===== config.mk =====
export PLATFORM = asap7
export DESIGN_NAME = vending_change
export DESIGN_NICKNAME = d
export VERILOG_FILES = /design/src/rtl/vending_change.sv
export SDC_FILE = /design/constraint.sdc
export NUM_CORES = 1
export LEC_CHECK = 0
export ABC_AREA = 1
export ABC_CLOCK_PERIOD_IN_PS = 540
export BUFFER_PORTS_ARGS = -buffer_cell BUFx4_ASAP7_75t_R
export CAP_MARGIN = 20
export CORE_ASPECT_RATIO = 1.4
export CORE_MARGIN = 1
export CORE_UTILIZATION = 35
export CORNER = WC
export CTS_CLUSTER_SIZE = 20
export DETAILED_ROUTE_END_ITERATION = 10
export GPL_TIMING_DRIVEN = 0
export PLACE_DENSITY_LB_ADDON = 0.08
export SLEW_MARGIN = 0
export SYNTH_ARGS = -nofsm -noshare
export SYNTH_HDL_FRONTEND = slang
export SYNTH_SLANG_ARGS = --single-unit

===== constraint.sdc =====
# times in ps, capacitances in fF
create_clock -name clk -period 540 [get_ports clk]
set_clock_uncertainty 10 [all_clocks]
set_input_delay 108 -clock clk [delete_from_list [all_inputs] [get_ports clk]]
set_output_delay 108 -clock clk [all_outputs]
set_load 2 [all_outputs]

===== src/rtl/vending_change.sv =====
// Vending machine coin accumulator: credits N/D/Q coins, strobes open on a sale
// and pays back leftover credit one nickel per cycle.
module vending_change #(
    parameter int PRICE = 3,
    parameter int CW    = 6
) (
    input  logic          clk,
    input  logic          reset,
    input  logic          N,
    input  logic          D,
    input  logic          Q,
    input  logic          cancel,
    output logic          open,
    output logic          nickel_out,
    output logic [CW-1:0] credit,
    output logic          busy
);

    typedef enum logic [1:0] {
        IDLE,
        COLLECT,
        VEND,
        RETURN
    } state_t;

    localparam logic [CW-1:0] PRICE_C = CW'(PRICE);

    state_t        state;
    state_t        state_next;
    logic [CW-1:0] credit_next;
    logic [CW-1:0] coin;
    logic [CW-1:0] sum;

    // Only the highest-value coin in a cycle counts.
    always_comb begin
        coin = '0;
        if (Q) begin
            coin = CW'(5);
        end else if (D) begin
            coin = CW'(2);
        end else if (N) begin
            coin = CW'(1);
        end
    end

    assign sum = credit + coin;

    always_comb begin
        state_next  = state;
        credit_next = credit;
        case (state)
            IDLE, COLLECT: begin
                // Cancel only matters once credit is held, and it wins over a coin.
                if (state == COLLECT && cancel) begin
                    state_next = RETURN;
                end else if (coin != '0) begin
                    if (sum >= PRICE_C) begin
                        state_next  = VEND;
                        credit_next = sum - PRICE_C;
                    end else begin
                        state_next  = COLLECT;
                        credit_next = sum;
                    end
                end
            end
            VEND: begin
                state_next = (credit != '0) ? RETURN : IDLE;
            end
            RETURN: begin
                credit_next = credit - CW'(1);
                if (credit_next == '0) begin
                    state_next = IDLE;
                end
            end
            default: begin
                state_next  = IDLE;
                credit_next = '0;
            end
        endcase
    end

    always_ff @(posedge clk or posedge reset) begin
        if (reset) begin
            state  <= IDLE;
            credit <= '0;
        end else begin
            state  <= state_next;
            credit <= credit_next;
        end
    end

    assign open       = (state == VEND);
    assign nickel_out = (state == RETURN);
    assign busy       = (state == VEND) || (state == RETURN);

endmodule


==> results.sh, run 1 <==
export IMPL_status="finished clean"
export IMPL_ir_drop_uv=3920
export IMPL_hold_viol=0
export IMPL_crit_buf_inv=3
export IMPL_synth_cell_types=25
export IMPL_synthesis_area_um2=14.3
export IMPL_cp_required_ps=554
export IMPL_maxCapViolations=0
export IMPL_wl_m2_um=95
export IMPL_die_w_um=7.40
export IMPL_diodes=0
export IMPL_syn_inst=120
export IMPL_avgRoutedWirePerCell_um=1.38
export IMPL_routed_via_density=5.19
export IMPL_r2r_cells=11
export IMPL_total_power_w=0.000233
export IMPL_area_growth_pct=26.8
export IMPL_power_leakage_nw=161
export IMPL_arrival_ps=529
export IMPL_setup_violations=0
export IMPL_cts_sinks=8
export IMPL_drt_iter0_markers=32
export IMPL_synth_ff_latch_count=8
export IMPL_root_buffer="BUFx2"
export IMPL_initial_core_util_pct=36.7
export IMPL_r2r_slack_ps=25
export IMPL_io_buffers=14
export IMPL_tightest_slew_ps=114
export IMPL_cp_max_fo=5
export IMPL_dr_pass1_iters=2
export IMPL_routed_wirelength_um=278
export IMPL_cts_tree="built"
export IMPL_yosysWarnings=1
export IMPL_route_m4_wl_um=11
export IMPL_post_route_drc_count=0
export IMPL_vias=1043
export IMPL_utilization_pct=46.5
export IMPL_ant_nets=0
export IMPL_rsz0062_at_grt="no"
export IMPL_max_freq_ghz=1.94
export IMPL_detailed_place_hpwl_um=231
export IMPL_finalCriticalPeriod_ps=515
export IMPL_clk_latency_ps=57
export IMPL_crit_path_end_kind="flip-flop"
export IMPL_clk_path_buf_depth=2
export IMPL_r2r_start="credit[1]$_DFFE_PP0P_"
export IMPL_hold_buffers=0
export IMPL_r2r_end="credit[4]$_DFFE_PP0P_"
export IMPL_p_per_area_mw_per_mm2=12800
export IMPL_grt_pass1_vias=1033
export IMPL_grtUsageTotal_pct=5.28
export IMPL_clkTransAtPathRegs_ps=28
export IMPL_grt_pass1_wl_um=456
export IMPL_grt_max_degree=10
export IMPL_cp_common_cell="NAND2x1"
export IMPL_period_share_pct=95.4
export IMPL_cp_top_family="buffers and inverters"
export IMPL_slowest_delay_ps=87
export IMPL_htreeDepth=1
export IMPL_die_area_um2=70.7
export IMPL_slew_headroom_pct=64.4
export IMPL_gp_congestion=0.518
export IMPL_crit_type="flip-flop to flip-flop"
export IMPL_cpMaxStageDelayCell="DFFASRHQNx1"
export IMPL_min_path_type="primary input to asynchronous set/reset pin"
export IMPL_drv_slew=0
export IMPL_cts_buffers=3
export IMPL_fin_nets=156
export IMPL_avgSynthCellArea_um2=0.119
export IMPL_ys_seq_area_share_pct=21.2
export IMPL_drive_above_1_share_pct=32.0
export IMPL_core_area_um2=39.0
export IMPL_fp_dieH_um=9.56
export IMPL_path_cells="BUFx3, INVx2, OAI21x1, FAx1, NAND2x1, XOR2x2, INVx1, AO21x1, NAND2x1, NAND2x1, AOI22x1"
export IMPL_critPathLaunchType="flip-flop"
export IMPL_grt_ovfl_total=0
export IMPL_wl_m3_um=157
export IMPL_ios=15
export IMPL_row_count=27
## report_power, final
group / leakage [nW] / internal (W) / total [W] / switching (W)
Sequential: 20.4 / 0.0000260 / 0.0000346 / 0.00000862
Clock: 2.83 / 0.00000443 / 0.00000955 / 0.00000511
Combinational: 138 / 0.0000853 / 0.000188 / 0.000103
Total: 161 / 0.000116 / 0.000233 / 0.000117
## through the flow
step           cell area (um2)  hold WS (ps)  TNS, ps  setup WS, ps  instances
2_1_floorplan             14.6          75.5        0          25.4        127
3_3_place_gp              17.6          81.4     -387         -64.6        195
3_5_place_dp              17.6          82.5     -403         -66.4        195
4_1_cts                   17.9          77.1        0          1.83        199
5_1_grt                   18.1          79.2        0          3.91        201
6_report                  18.1          74.5        0          25.0        201
## logic make-up after synthesis
group / after synthesis / synth area share (%)
buffers and inverters: 27 / 10.4
other: 1 / 0.306
DFF: 8 / 21.2
AOI/OAI and AO/OA: 36 / 28.1
xor gates and xnor gates: 8 / 8.98
and+or+nand+nor: 39 / 29.6
adders and majority gates: 1 / 1.43
## cell usage in the layout (no fill, tap or decap)
| master | instances |
|---|---|
| AND2x2 | 4 |
| AND3x1 | 1 |
| AO21x1 | 10 |
| AOI21x1 | 10 |
| AOI22x1 | 5 |
| BUFx2 | 5 |
| BUFx3 | 1 |
| BUFx4 | 14 |
| BUFx4f | 2 |
| BUFx6f | 1 |
| DFFASRHQNx1 | 8 |
| FAx1 | 1 |
| INVx1 | 19 |
| INVx2 | 4 |
| INVx6 | 1 |
| NAND2x1 | 10 |
| NAND2x2 | 2 |
| NAND3x1 | 5 |
| NOR2x1 | 11 |
| NOR2x2 | 1 |
| NOR3x1 | 1 |
| NOR3x2 | 1 |
| OA21x2 | 3 |
| OAI21x1 | 8 |
| OR3x1 | 3 |
| TIEHIx1 | 8 |
| XNOR2x2 | 1 |
| XOR2x2 | 7 |
## worst max-delay path by stage
stage               slack (ps)  depth (start not counted)                    end                   from
finish                      25                         11  credit[4]$_DFFE_PP0P_  credit[1]$_DFFE_PP0P_
global route                 4                         11  credit[4]$_DFFE_PP0P_  credit[1]$_DFFE_PP0P_
CTS                          2                         10  credit[4]$_DFFE_PP0P_  credit[1]$_DFFE_PP0P_
detailed placement         -66                         13  credit[4]$_DFFE_PP0P_                      Q
global placement           -65                         13  credit[4]$_DFFE_PP0P_                      Q
floorplan                   25                         12  credit[3]$_DFFE_PP0P_                      Q
## area by class of cell
cell class,count,area (um2)
tie,8,0.350
clock buffer,3,0.219
multi-input combinational,84,9.72
timing repair buffer,17,1.72
buffer,3,0.321
inverter,24,1.18
tap,54,1.57
sequential,8,3.03
fill,249,20.8
## synthesized netlist by cell type
library cell,n,area (um2)
INVx1,20,0.875
NOR2x1,11,0.962
AO21x1,10,0.875
AOI21x1,10,1.17
NAND2x1,10,0.875
DFFASRHQNx1,8,3.03
OAI21x1,8,0.933
XOR2x2,7,1.12
AOI22x1,5,0.729
NAND3x1,5,0.802
AND2x2,4,0.350
INVx2,3,0.175
OA21x2,3,0.306
OR3x1,3,0.262
BUFx4f,2,0.233
NAND2x2,2,0.292
AND3x1,1,0.0875
BUFx3,1,0.0875
FAx1,1,0.204
INVx6,1,0.117
NOR2x2,1,0.146
NOR3x1,1,0.160
NOR3x2,1,0.292
TIEHIx1,1,0.0437
XNOR2x2,1,0.160
## per-layer routing
layer,share of wire (%),vias up,global-route usage [%]
M1,-,427,-
M2,34,568,10.4
M3,56,36,11.6
M4,4.0,12,0.620
M5,4.7,0,2.69
M6,0,0,0
M7,0,-,0
## timing repair
action	in CTS	in global routing
endpoints found under the setup margin	2	4
setup buffers	1	2
resized for setup	1	0
pin swaps	2	3
endpoints found under the hold margin	0	0
## registers in the layout, indices dropped and copies added, names as in the netlist
| register | count |
|---|---|
| state | 2 |
| credit | 6 |
Note: power is estimated with default switching activity, not from simulation.
==> run 2, diff against run 1 <==
- BUFFER_PORTS_ARGS: -buffer_cell BUFx4_ASAP7_75t_R -> -buffer_cell BUFx2_ASAP7_75t_R
==> run 2 against run 1 <==
Effect of this change:
- non-clock buffer count is 2 higher
- critical path type unchanged
- cell area down 1.4%
- core utilization is 0.64 points lower
- critical endpoint unchanged
- largest cell class unchanged
- first-iteration DRC count is 25% lower
- via count up 0.48%
- sequential cell count stayed put
- count of clock-buffer cells in the layout stayed put
- worst setup slack got worse by 4.6 ps
==> results.sh, run 2 (synthesis results as in run 1) <==
export IMPL_period_share_pct=96.2
export IMPL_gr_usage_m4_pct=0.434
export IMPL_core_area_um2=39.0
export IMPL_cp_max_fo=5
export IMPL_ios=15
export IMPL_tightest_slew_ps=112
export IMPL_cts_buffers=3
export IMPL_post_route_drc_count=0
export IMPL_clk_latency_ps=56
export IMPL_grtUsagem2_pct=11.0
export IMPL_layout_commonest_cell="BUFx2"
export IMPL_io_buffers=14
export IMPL_fin_area_um2=17.9
export IMPL_cp_required_ps=553
export IMPL_diodes=0
export IMPL_row_count=27
export IMPL_hold_viol=0
export IMPL_status="finished clean"
export IMPL_htreeDepth=1
export IMPL_rsz0062_at_grt="no"
export IMPL_root_buffer="BUFx2"
export IMPL_grt_ovfl_total=0
export IMPL_cts_sinks=8
export IMPL_slew_headroom_pct=64.9
export IMPL_ant_nets=0
export IMPL_cts_tree="built"
export IMPL_min_path_type="primary input to asynchronous set/reset pin"
export IMPL_avgRoutedWirePerCell_um=1.38
export IMPL_layout_common_cells="BUFx2, INVx1, NOR2x1"
export IMPL_finalCriticalPeriod_ps=520
export IMPL_drv_slew=0
export IMPL_fin_nets=158
export IMPL_crit_type="flip-flop to flip-flop"
export IMPL_detailed_place_hpwl_um=231
export IMPL_initial_core_util_pct=36.7
export IMPL_drt_iter0_markers=24
export IMPL_place_area_um2=17.2
export IMPL_area_growth_pct=25.1
export IMPL_clk_path_buf_depth=2
export IMPL_grt_pass1_wl_um=459
export IMPL_fp_dieH_um=9.56
export IMPL_dr_pass1_iters=2
export IMPL_routed_via_density=5.16
export IMPL_drive_above_1_share_pct=32.9
export IMPL_die_w_um=7.40
export IMPL_die_area_um2=70.7
export IMPL_fillers=230
export IMPL_maxCapViolations=0
export IMPL_place_worst_setup_slack_ps=-76.4
export IMPL_routed_wirelength_um=281
export IMPL_setup_violations=0
export IMPL_layout_setup_ws_ps=20.4
export IMPL_arrival_ps=532
export IMPL_top_regs="credit: 6 flops, state: 2 flops"
export IMPL_grt_pass1_vias=1043
export IMPL_gp_congestion=0.523
export IMPL_max_freq_ghz=1.92
export IMPL_crit_path_end_kind="flip-flop"
export IMPL_grtUsageTotal_pct=5.32
export IMPL_clkTransAtPathRegs_ps=26
export IMPL_critPathLaunchType="flip-flop"
export IMPL_grt_busiest_layer="M3"
export IMPL_regMostFlops="credit"
export IMPL_m3_usage_pct=11.7
export IMPL_largest_reg_flops=6
export IMPL_grt_max_degree=10
export IMPL_vias=1048
[run 2: path summary, 6_finish.rpt]
check | startpoint | endpoint | slack (ps) | depth (start not counted)
max | credit[1]$_DFFE_PP0P_ | credit[4]$_DFFE_PP0P_ | 20 | 11
min | reset | credit[4]$_DFFE_PP0P_ | 63 | 2
max reg2reg | credit[1]$_DFFE_PP0P_ | credit[4]$_DFFE_PP0P_ | 20 | 11
min reg2reg | credit[5]$_DFFE_PP0P_ | credit[5]$_DFFE_PP0P_ | 81 | 1
max in group asynchronous | reset | credit[0]$_DFFE_PP0P_ | 428 | 2
min in group clk | credit[5]$_DFFE_PP0P_ | credit[5]$_DFFE_PP0P_ | 81 | 1
[run 2: worst max-delay path, cell delays in order, from the launching register on]
cell,delay [ps]
DFFASRHQNx1,86
BUFx3,44
INVx2,31
OAI21x1,31
FAx1,52
BUFx3,44
XNOR2x2,60
INVx1,31
NAND3x1,27
NAND2x1,26
NAND2x1,19
AOI22x1,23
[run 2: timing repair]
action                                  4_1_cts  5_1_grt
pin swaps                                     2        3
hold buffers                                  0        0
setup buffers                                 2        3
endpoints found under the setup margin        5        3
gates resized for setup                       1        0
[run 2: area by class of cell]
class,instances,area [um2],share of cell area (%)
inverter,24,1.18,6.61
sequential,8,3.03,17.0
buffer,3,0.321,1.79
clock buffer,3,0.219,1.22
multi-input combinational,84,9.72,54.4
tap,54,1.57,8.81
tie,8,0.350,1.96
timing repair buffer,19,1.47,8.24
[run 2: layer usage]
metal | routed length [um] | vias up
M1 | - | 431
M2 | 100 | 581
M3 | 161 | 27
M4 | 10 | 9
M5 | 8 | 0
M6 | 0 | 0
M7 | 0 | -
[run 2: through the flow]
| step | hold WS [ps] | std cells | util (%) | TNS, ps |
|---|---|---|---|---|
| after floorplan | 75.5 | 127 | - | 0 |
| after global placement | 81.4 | 195 | 44.1 | -449 |
| after detailed placement | 83.0 | 195 | 44.1 | -482 |
| after CTS | 65.0 | 200 | 45.1 | 0 |
| after global routing | 68.7 | 203 | 45.9 | 0 |
| final | 63.4 | 203 | 45.9 | 0 |
Power of run 2 is not shown: default switching activity piles up to over one toggle a cycle in this logic, so the estimate is an artifact.
==> run 3, diff against run 2 <==
--- a/config.mk
+++ b/config.mk
@@ -6,5 +6,4 @@
 export NUM_CORES = 1
 export LEC_CHECK = 0
-export ABC_AREA = 1
 export ABC_CLOCK_PERIOD_IN_PS = 540
 export BUFFER_PORTS_ARGS = -buffer_cell BUFx2_ASAP7_75t_R
--- a/constraint.sdc
+++ b/constraint.sdc
@@ -4,3 +4,3 @@
 set_input_delay 108 -clock clk [delete_from_list [all_inputs] [get_ports clk]]
 set_output_delay 108 -clock clk [all_outputs]
-set_load 2 [all_outputs]
+set_load 0.5 [all_outputs]
==> run 3 against run 2 <==
Effect of this change:
- the flow now finishes with violations (setup timing)
- non-clock buffer count increased by 6
- highest routed layer unchanged
- routed wire length down 1.1%
- sequential share of layout area grew 0.84 points
==> results.sh, run 3 <==
export IMPL_status="finished, violations left"
export IMPL_violations="setup timing"
export IMPL_root_buffer="BUFx2"
export IMPL_syn_inst=107
export IMPL_clkTransAtPathRegs_ps=26
export IMPL_slew_headroom_pct=64.4
export IMPL_yosysWarnings=1
export IMPL_pwr_share_seq_pct=16.3
export IMPL_largest_reg_flops=6
export IMPL_ys_seq_area_share_pct=23.5
export IMPL_drt_iter0_markers=31
export IMPL_avgSynthCellArea_um2=0.120
export IMPL_async_flop_share_pct=100
export IMPL_synth_ff_latch_count=8
export IMPL_cp_common_cell="XOR2x2"
export IMPL_ir_drop_uv=4610
export IMPL_arrival_ps=588
export IMPL_period_share_pct=105
export IMPL_cts_tree="built"
export IMPL_clkPwrFrac_pct=4.4
export IMPL_layout_common_cells="BUFx2, INVx1, AO21x1"
export IMPL_m3_usage_pct=11.0
export IMPL_power_leakage_nw=176
export IMPL_grtUsageTotal_pct=5.45
export IMPL_synth_cell_types=35
export IMPL_clk_path_buf_depth=2
export IMPL_ys_flop_type="DFFASRHQNx1"
export IMPL_regMostFlops="credit"
export IMPL_rsz0062_at_grt="yes"
export IMPL_dpl_cell_count=180
export IMPL_fp_dieH_um=9.18
export IMPL_synth_most_common_cell="INVx1"
export IMPL_diodes=0
export IMPL_area_growth_pct=32.1
export IMPL_cp_max_fo=5
export IMPL_grtUsagem2_pct=11.9
export IMPL_initial_core_util_pct=36.2
export IMPL_yosysTopAreaCellShare_pct=23.5
export IMPL_setup_violations=7
export IMPL_routed_via_density=5.44
export IMPL_fin_nets=150
export IMPL_combPwrFrac_pct=79.3
export IMPL_place_area_um2=15.8
export IMPL_drv_slew=0
export IMPL_core_area_um2=35.6
export IMPL_avgRoutedWirePerCell_um=1.44
export IMPL_detailed_place_hpwl_um=218
export IMPL_crit_type="flip-flop to flip-flop"
export IMPL_layout_commonest_cell="BUFx2"
export IMPL_worstSetupStartpoint="credit[0]$_DFFE_PP0P_"
export IMPL_fin_area_um2=17.0
export IMPL_max_freq_ghz=1.76
export IMPL_grt_busiest_layer="M2"
export IMPL_fin_cells=193
export IMPL_cts_sinks=8
export IMPL_grt_pass1_wl_um=459
export IMPL_die_area_um2=65.4
export IMPL_post_route_drc_count=0
export IMPL_dr_pass1_iters=3
export IMPL_gr_usage_m4_pct=1.68
export IMPL_cpMaxStageDelayCell="DFFASRHQNx1"
export IMPL_synthesis_area_um2=12.9
export IMPL_hold_slack_ps=65.0
export IMPL_crit_path_end_kind="flip-flop"
export IMPL_finalCriticalPeriod_ps=567
export IMPL_grt_pass1_vias=1012
export IMPL_switching_power_w=0.0000916
export IMPL_synth_common_cells="INVx1, AO21x1, DFFASRHQNx1"
export IMPL_row_count=26
export IMPL_io_buffers=14
export IMPL_cp_required_ps=561
export IMPL_ant_nets=0
export IMPL_htreeDepth=1
export IMPL_hold_viol=0
export IMPL_min_path_type="primary input to asynchronous set/reset pin"
export IMPL_vias=1049
export IMPL_routed_wirelength_um=278
export IMPL_drive_above_1_share_pct=48.2
export IMPL_hold_buffers=0
export IMPL_tightest_slew_ps=114
export IMPL_slowest_delay_ps=94
export IMPL_ios=15
export IMPL_die_w_um=7.13
export IMPL_path_cells="BUFx6f, INVx5, OAI21x1, OA21x2, OR2x2, FAx1, BUFx3, XOR2x2, AND3x4, AND4x2, XOR2x2, AO21x1"
export IMPL_p_sw_share_pct=42.1
export IMPL_layout_setup_ws_ps=-27.2
export IMPL_yosys_area_top_type="DFFASRHQNx1"
export IMPL_top_regs="credit: 6 flops, state: 2 flops"
export IMPL_p_per_area_mw_per_mm2=12800
export IMPL_critPathLaunchType="flip-flop"
export IMPL_grt_max_degree=11
export IMPL_gp_congestion=0.507
export IMPL_maxCapViolations=0
export IMPL_grt_ovfl_total=0
export IMPL_r2r_start="credit[0]$_DFFE_PP0P_"
export IMPL_clk_latency_ps=56
export IMPL_ys_top_cells_by_area="DFFASRHQNx1, XNOR2x2, AO21x1, AND2x2, AND3x1"
export IMPL_utilization_pct=47.8
export IMPL_total_power_w=0.000217
export IMPL_cts_buffers=3
export IMPL_p_int_w=0.000126
run 3: changes by cell type in the layout (fill, tap and decap cells not counted), sizes merged, moves of 3 or more:
cell   before  now
XOR2        7    2
INV        24   15
NOR2       12    4
NAND3       5    0
BUF        25   31
AOI22       5    0
AND2        4    7
NAND2      12    7
OAI21       8    5
XNOR2       1    8
AOI21      10    4
AND4        0    4
AND3        1    7
run 3: final timing paths:
kind	endpoint	slack [ps]	cells after the start
worst max-delay path	credit[0]$_DFFE_PP0P_	-27	12
worst min-delay path	state[0]$_DFFE_PP0P_	65	2
worst max register to register	credit[0]$_DFFE_PP0P_	-27	12
worst min register to register	credit[4]$_DFFE_PP0P_	132	2
max in group asynchronous	credit[3]$_DFFE_PP0P_	427	2
min in group clk	state[1]$_DFFE_PP0P_	106	3
run 3: cell families after synthesis:
group | after synthesis | synth area share [%]
AND/OR/NAND/NOR | 37 | 26.6
flip-flops | 8 | 23.5
AO/OA/AOI/OAI | 31 | 26.6
buffers and inverters | 19 | 8.82
XOR/XNOR | 10 | 12.6
other | 1 | 0.339
adder cells (fa/ha/maj) | 1 | 1.58
run 3: final cells by class:
cell class                      instances  area, um2
Buffer                                  4      0.452
Clock buffer                            3      0.219
Tap cell                               52       1.52
Inverter                               15      0.773
Timing Repair Buffer                   24       1.84
Fill cell                             214       18.6
Tie cell                                8      0.350
Sequential cell                         8       3.03
Multi-Input combinational cell         79       8.85
run 3: stage by stage:
| step | setup slack, ps | TNS (ps) |
|---|---|---|
| floorplan | -39.6 | -175 |
| global placement | -77.2 | -412 |
| detailed placement | -82.6 | -451 |
| CTS | -25.1 | -135 |
| global route | -45.9 | -285 |
| finish | -27.2 | -163 |
run 3: repair_timing:
item                       4_1_cts  5_1_grt
setup buffers                    7        3
pin swaps                        9        5
hold endpoints to repair         0        0
cloned                           0        0
resized for setup                1        4
setup endpoints to repair        8        7
run 3: power groups by stage:
stage | Clock (W) | Combinational, W | Sequential, W
floorplan | 0 | 0.000135 | 0.0000341
global placement | 0 | 0.000155 | 0.0000358
detailed placement | 0 | 0.000156 | 0.0000356
CTS | 0.00000945 | 0.000166 | 0.0000354
global route | 0.0000101 | 0.000182 | 0.0000363
finish | 0.00000950 | 0.000173 | 0.0000355
run 3: layer usage:
metal | vias to the layer above | part of all wire [%] | wire, um
M1 | 421 | - | -
M2 | 586 | 40 | 110
M3 | 31 | 52 | 144
M4 | 11 | 5.0 | 14
M5 | 0 | 2.9 | 8
M6 | 0 | 0 | 0
M7 | - | 0 | 0
run 3: critical path, delay by kind of cell, from the launching register on:
family | cells | cell delay [ps]
AOI/OAI and AO/OA | 3 | 69
and+or+nand+nor | 3 | 152
xor gates and xnor gates | 2 | 78
adders and majority gates | 1 | 43
DFF | 1 | 94
buffers and inverters | 3 | 93
